$ cat src/rtl/branch_predictor.sv
// Fetch-side branch predictor: direct-mapped BTB with 2-bit saturating direction counters,
// looked up combinationally from PCF and trained by the execute stage's branch resolution.
module branch_predictor #(
  parameter int IDX_BITS = 4,
  parameter int CNT_W    = 32
) (
  input  logic             clk,
  input  logic             rst,
  input  logic [31:0]      PCF,
  output logic             PredictTakenF,
  output logic [31:0]      PredictTargetF,
  input  logic             UpdateE,
  input  logic             JumpE,
  input  logic [31:0]      PCE,
  input  logic             TakenE,
  input  logic [31:0]      TargetE,
  input  logic             MispredictE,
  input  logic             StatClear,
  output logic [CNT_W-1:0] BranchCount,
  output logic [CNT_W-1:0] MispredictCount
);

  localparam int TAG_BITS = 30 - IDX_BITS;
  localparam int ENTRIES  = 2 ** IDX_BITS;

  // Training handshake: UpdateE is a one-cycle valid strobe with no ready; the predictor
  // always accepts it. PCE/TakenE/TargetE/JumpE/MispredictE are meaningful only while it is high.

  logic                valid_q  [ENTRIES];
  logic [TAG_BITS-1:0] tag_q    [ENTRIES];
  logic [31:0]         target_q [ENTRIES];
  logic [1:0]          ctr_q    [ENTRIES];

  logic [CNT_W-1:0] branch_cnt_q, branch_cnt_d;
  logic [CNT_W-1:0] mis_cnt_q, mis_cnt_d;

  function automatic logic [1:0] sat_inc(input logic [1:0] c);
    return (c == 2'b11) ? c : c + 2'd1;
  endfunction

  function automatic logic [1:0] sat_dec(input logic [1:0] c);
    return (c == 2'b00) ? c : c - 2'd1;
  endfunction

  // Fetch-side lookup
  logic [IDX_BITS-1:0] f_idx;
  logic [TAG_BITS-1:0] f_tag;
  logic                f_hit;

  assign f_idx = PCF[IDX_BITS+1:2];
  assign f_tag = PCF[31:IDX_BITS+2];
  assign f_hit = valid_q[f_idx] && (tag_q[f_idx] == f_tag);

  assign PredictTakenF  = f_hit && ctr_q[f_idx][1];
  assign PredictTargetF = f_hit ? target_q[f_idx] : 32'b0;

  // Execute-side training
  logic [IDX_BITS-1:0] e_idx;
  logic [TAG_BITS-1:0] e_tag;
  logic                e_hit;
  logic                upd_we;
  logic                valid_d;
  logic [TAG_BITS-1:0] tag_d;
  logic [31:0]         target_d;
  logic [1:0]          ctr_d;

  assign e_idx = PCE[IDX_BITS+1:2];
  assign e_tag = PCE[31:IDX_BITS+2];
  assign e_hit = valid_q[e_idx] && (tag_q[e_idx] == e_tag);

  always_comb begin
    upd_we   = 1'b0;
    valid_d  = valid_q[e_idx];
    tag_d    = tag_q[e_idx];
    target_d = target_q[e_idx];
    ctr_d    = ctr_q[e_idx];
    if (UpdateE) begin
      if (e_hit) begin
        upd_we = 1'b1;
        if (JumpE) begin
          ctr_d    = 2'b11;
          target_d = TargetE;
        end else if (TakenE) begin
          ctr_d    = sat_inc(ctr_q[e_idx]);
          target_d = TargetE;
        end else begin
          ctr_d = sat_dec(ctr_q[e_idx]);
        end
      end else if (TakenE) begin
        // Only taken resolutions allocate; a jump starts strongly taken.
        upd_we   = 1'b1;
        valid_d  = 1'b1;
        tag_d    = e_tag;
        target_d = TargetE;
        ctr_d    = JumpE ? 2'b11 : 2'b10;
      end
    end
  end

  always_ff @(posedge clk or posedge rst) begin
    if (rst) begin
      for (int i = 0; i < ENTRIES; i++) begin
        valid_q[i]  <= 1'b0;
        tag_q[i]    <= '0;
        target_q[i] <= 32'b0;
        ctr_q[i]    <= 2'b01;
      end
    end else if (upd_we) begin
      valid_q[e_idx]  <= valid_d;
      tag_q[e_idx]    <= tag_d;
      target_q[e_idx] <= target_d;
      ctr_q[e_idx]    <= ctr_d;
    end
  end

  // Performance counters saturate at all-ones; clear takes priority over counting.
  always_comb begin
    branch_cnt_d = branch_cnt_q;
    mis_cnt_d    = mis_cnt_q;
    if (StatClear) begin
      branch_cnt_d = '0;
      mis_cnt_d    = '0;
    end else if (UpdateE) begin
      if (branch_cnt_q != {CNT_W{1'b1}}) branch_cnt_d = branch_cnt_q + CNT_W'(1);
      if (MispredictE && (mis_cnt_q != {CNT_W{1'b1}})) mis_cnt_d = mis_cnt_q + CNT_W'(1);
    end
  end

  always_ff @(posedge clk or posedge rst) begin
    if (rst) begin
      branch_cnt_q <= '0;
      mis_cnt_q    <= '0;
    end else begin
      branch_cnt_q <= branch_cnt_d;
      mis_cnt_q    <= mis_cnt_d;
    end
  end

  assign BranchCount     = branch_cnt_q;
  assign MispredictCount = mis_cnt_q;

endmodule

$ cat config.mk
export PLATFORM = asap7
export DESIGN_NAME = branch_predictor
export DESIGN_NICKNAME = d
export VERILOG_FILES = /design/src/rtl/branch_predictor.sv
export SDC_FILE = /design/constraint.sdc
export NUM_CORES = 2
export LEC_CHECK = 0
export BUFFER_PORTS_ARGS = -buffer_cell BUFx2_ASAP7_75t_R
export CAP_MARGIN = 5
export CORE_ASPECT_RATIO = 0.9
export CORE_MARGIN = 1
export CORE_UTILIZATION = 55
export CORNER = WC
export CTS_CLUSTER_SIZE = 24
export DETAILED_ROUTE_END_ITERATION = 10
export MAX_ROUTING_LAYER = M5
export PLACE_DENSITY_LB_ADDON = 0.3
export SLEW_MARGIN = 20
export SYNTH_ARGS = -nofsm -noshare
export SYNTH_HDL_FRONTEND = slang
export SYNTH_SLANG_ARGS = --single-unit
$ cat constraint.sdc
# times in ps, capacitances in fF
create_clock -name clk -period 6890 [get_ports clk]
set_input_delay 1378 -clock clk [delete_from_list [all_inputs] [get_ports clk]]
set_output_delay 1378 -clock clk [all_outputs]
set_load 2 [all_outputs]
==> impl_metrics.env <==
export IMPL_die_area_sq_um=2040
export IMPL_ctsLongestPathBuffers=3
export IMPL_coreArea_sq_um=1850
export IMPL_hold_depth=1
export IMPL_synth_main_ff_cell="DFFASRHQNx1"
export IMPL_irDropWorstVdd_uv=231
export IMPL_drive_above_1_share_pct=30.6
export IMPL_synth_simple_area_share_pct=24.9
export IMPL_fmax_mhz=265
export IMPL_finalWirelength_um=29700
export IMPL_post_synth_inst_count=7941
export IMPL_finalHoldWorstSlack_ps=82.8
export IMPL_globalplace_congestion=0.689
export IMPL_path_cells="BUFx8 > INVx4 > BUFx3 > OA211x2 > AO21x1 > OA211x2 > AO21x1 > XOR2x2 > OR4x1 > OR5x1 > NOR3x1 > BUFx3 > OA21x2 > BUFx2"
export IMPL_max_slew_worst_pin_slew_ps=318
export IMPL_die_h_um=42.9
export IMPL_avgRoutedWirePerCell_um=3.24
export IMPL_cts_hold_buf=0
export IMPL_ys_seq_elements=1040
export IMPL_power_clock_fraction_pct=27.8
export IMPL_period_needed_ps=3779
export IMPL_post_cts_setup_buffers=0
export IMPL_number_of_rows_created_at_floorplan=151
export IMPL_mappedNetlistArea_sq_um=1020
export IMPL_synth_xor_area_share_pct=0.925
export IMPL_p_seq_share_pct=39.6
export IMPL_power_net_switching_uw=146
export IMPL_setup_viol=0
export IMPL_place_detailed_hpwl_um=17500
export IMPL_antenna_violating_nets_post_route=0
export IMPL_min_path_type="reg2reg"
export IMPL_clk_pin_slew_worst_paths_ps=26
export IMPL_final_cells=9161
export IMPL_die_w_um=47.5
export IMPL_synthDistinctLibCells=41
export IMPL_drc=0
export IMPL_initial_utilization_pct=55.3
export IMPL_path_max_fanout=53
export IMPL_vias_per_cell=8.86
export IMPL_finalCritPeriodShare_pct=54.8
export IMPL_port_buffer_count=195
export IMPL_max_cap_violations=0
export IMPL_total_leakage_power_nw=10700
export IMPL_ys_warnings_count=1
export IMPL_synth_top_area_share_pct=38.5
export IMPL_clock_latency_ps=137
export IMPL_relSlewSlack_pct=0.490
export IMPL_grt_max_degree=91
export IMPL_delay_of_the_slowest_cell_on_the_worst_path_ps=119
export IMPL_cts_inserted_buffers=60
export IMPL_crit_path_end_kind="output pin"
export IMPL_switching_share_pct=30.8
export IMPL_run_status="finished, final reports clean"
export IMPL_nets=8838
export IMPL_yosys_area_share_adder_pct=0
export IMPL_globalRouteOverflowTotal=0
export IMPL_io_pins=200
export IMPL_tritoncts_num_sinks=1040
export IMPL_power_density_cell_area_nw_per_um2=431
export IMPL_worstSetupPathType="in2out"
export IMPL_comb_power_share_pct=32.6
export IMPL_p_int_uw=317
export IMPL_grt_first_pass_wirelength_um=42500
export IMPL_crit_slowest_cell="BUFx3"
export IMPL_worst_r2r_cell_count=13
export IMPL_cts_resized_gates=0
export IMPL_root_buffer="BUFx16f"
export IMPL_fin_setup_tns_ps=0
export IMPL_setup_repair_after_global_routing_missed_its_margin="no"
export IMPL_via_count_of_the_first_global_routing_pass=67600
export IMPL_synth_largest_area_cell="DFFASRHQNx1"
export IMPL_data_arrival_time_of_the_worst_path_ps=2401
export IMPL_synth_avg_cell_area_sq_um=0.129
export IMPL_first_pass_iters=5
export IMPL_cts_tree="done"
export IMPL_grt_total_usage_pct=22.0
export IMPL_synth_compound_gate_area_share_pct=27.2
export IMPL_report_final_hold_viol_count=0
export IMPL_cp_start_kind="input port"
export IMPL_drv_slew=0
export IMPL_synth_yosys_seq_area_share_pct=38.5
export IMPL_required_ps=5512
export IMPL_skew_ps=15.5
export IMPL_num_vias=81200
export IMPL_dp_cells=9025
export IMPL_main_combinational_cell_family_by_area_after_synthesis="compound AO/OA/AOI/OAI gates"
export IMPL_synth_top_cells_by_area="DFFASRHQNx1 (39%), OA211x2 (9.9%), NAND2x1 (9.9%)"
export IMPL_cts_max_level=2
export IMPL_drtIter0Drc=2506
export IMPL_antenna_cells=0
export IMPL_proportion_of_register_bits_with_asynchronous_set_or_reset_after_synthesis_pct=100
export IMPL_area_growth_pct=7.21
==> cells in the final DEF, fill, tap and decap left out, types with 8 or more instances in the layout <==
master	n
XNOR2x2	44
NOR3x1	8
INVx4	10
AOI211x1	14
AO21x1	582
OR5x1	17
INVx1	698
OA21x2	367
OR3x1	382
BUFx24	57
BUFx3	45
AO32x1	19
AO221x1	14
AND3x1	146
AND2x2	760
BUFx2	265
TIEHIx1	1040
BUFx5	52
DFFASRHQNx1	1040
BUFx10	12
BUFx12f	8
AND4x1	16
NOR2x1	203
BUFx8	17
AOI21x1	498
NAND2x1	1156
OAI22x1	12
XOR2x2	15
OR4x1	78
OAI21x1	140
INVx3	12
BUFx16f	15
AND5x1	16
OA211x2	872
BUFx6f	18
OR2x2	74
==> state kept, by name (all words and copies together), names as in the netlist <==
name,flops
valid_q,16
ctr_q,32
BranchCount,32
MispredictCount,32
target_q,512
tag_q,416
==> final timing paths <==
kind / end / slack [ps] / start
min reg2reg: valid_q[3]$_DFFE_PP0P_ / 83 / valid_q[3]$_DFFE_PP0P_
max: PredictTargetF[11] / 3111 / PCF[2]
min in group asynchronous: target_q[21]$_DFFE_PP0P_ / 1268 / rst
max in group asynchronous: tag_q[179]$_DFFE_PP0P_ / 4931 / rst
max reg2reg: target_q[249]$_DFFE_PP0P_ / 5684 / tag_q[241]$_DFFE_PP0P_
min: valid_q[3]$_DFFE_PP0P_ / 83 / valid_q[3]$_DFFE_PP0P_
==> power by group through the flow <==
stage / Combinational, mW / Sequential, mW / Clock [mW]
floorplan: 0.138 / 0.192 / 0
global placement: 0.148 / 0.189 / 0
detailed placement: 0.151 / 0.189 / 0
CTS: 0.151 / 0.187 / 0.131
global route: 0.160 / 0.189 / 0.135
finish: 0.154 / 0.187 / 0.132
==> cells by family after synthesis <==
logic type      count (synthesis)
other cells                     1
flops                        1040
buf+inv                      1427
xor+xnor                       59
compound gates               2548
simple gates                 2866
==> cells in the mapped netlist, types with 14 or more instances <==
cell         count
NOR2x1         203
OR2x2           74
AO32x1          19
OR3x1          382
AOI211x1        14
AOI21x1        498
AND5x1          16
XOR2x2          15
XNOR2x2         44
NAND2x1       1156
INVx1          708
OR4x1           78
BUFx2          640
DFFASRHQNx1   1040
AND3x1         146
AO21x1         582
OR5x1           17
OA21x2         367
AND2x2         760
OAI21x1        140
BUFx6f          35
OA211x2        872
AO221x1         14
AND4x1          16
BUFx3           40
==> worst max-delay path, delay by kind of cell <==
kind,cells,cell delay (ps)
and+or+nand+nor,3,197
AOI/OAI and AO/OA,5,309
buffers and inverters,5,402
xor gates and xnor gates,1,46
==> per-layer routing <==
metal,wire (um),track usage (%),vias to the layer above
M1,-,-,27400
M2,9070,40.8,45100
M3,14600,35.0,8115
M4,5350,4.18,539
M5,676,2.46,0
M6,0,-,0
M7,0,-,-
==> stage by stage <==
stage | power (mW) | instance area (sq um) | setup WS, ps | util, %
after floorplan | 0.330 | 1070 | 2342 | -
after global placement | 0.338 | 1050 | 3129 | 57.0
after detailed placement | 0.340 | 1060 | 3128 | 57.1
after CTS | 0.470 | 1090 | 3127 | 58.9
after global routing | 0.485 | 1100 | 3092 | 59.2
final | 0.473 | 1100 | 3111 | 59.2
==> final cells by class <==
class | instances | area, sq um
fill | 9384 | 755
multi-input combinational | 5473 | 542
sequential | 1040 | 394
tie | 1040 | 45.5
timing repair buffer | 412 | 40.3
inverter | 708 | 31.4
clock buffer | 86 | 30.2
tap | 378 | 11.0
clock inverter | 24 | 2.77
Power figures use the tool's default switching activity.
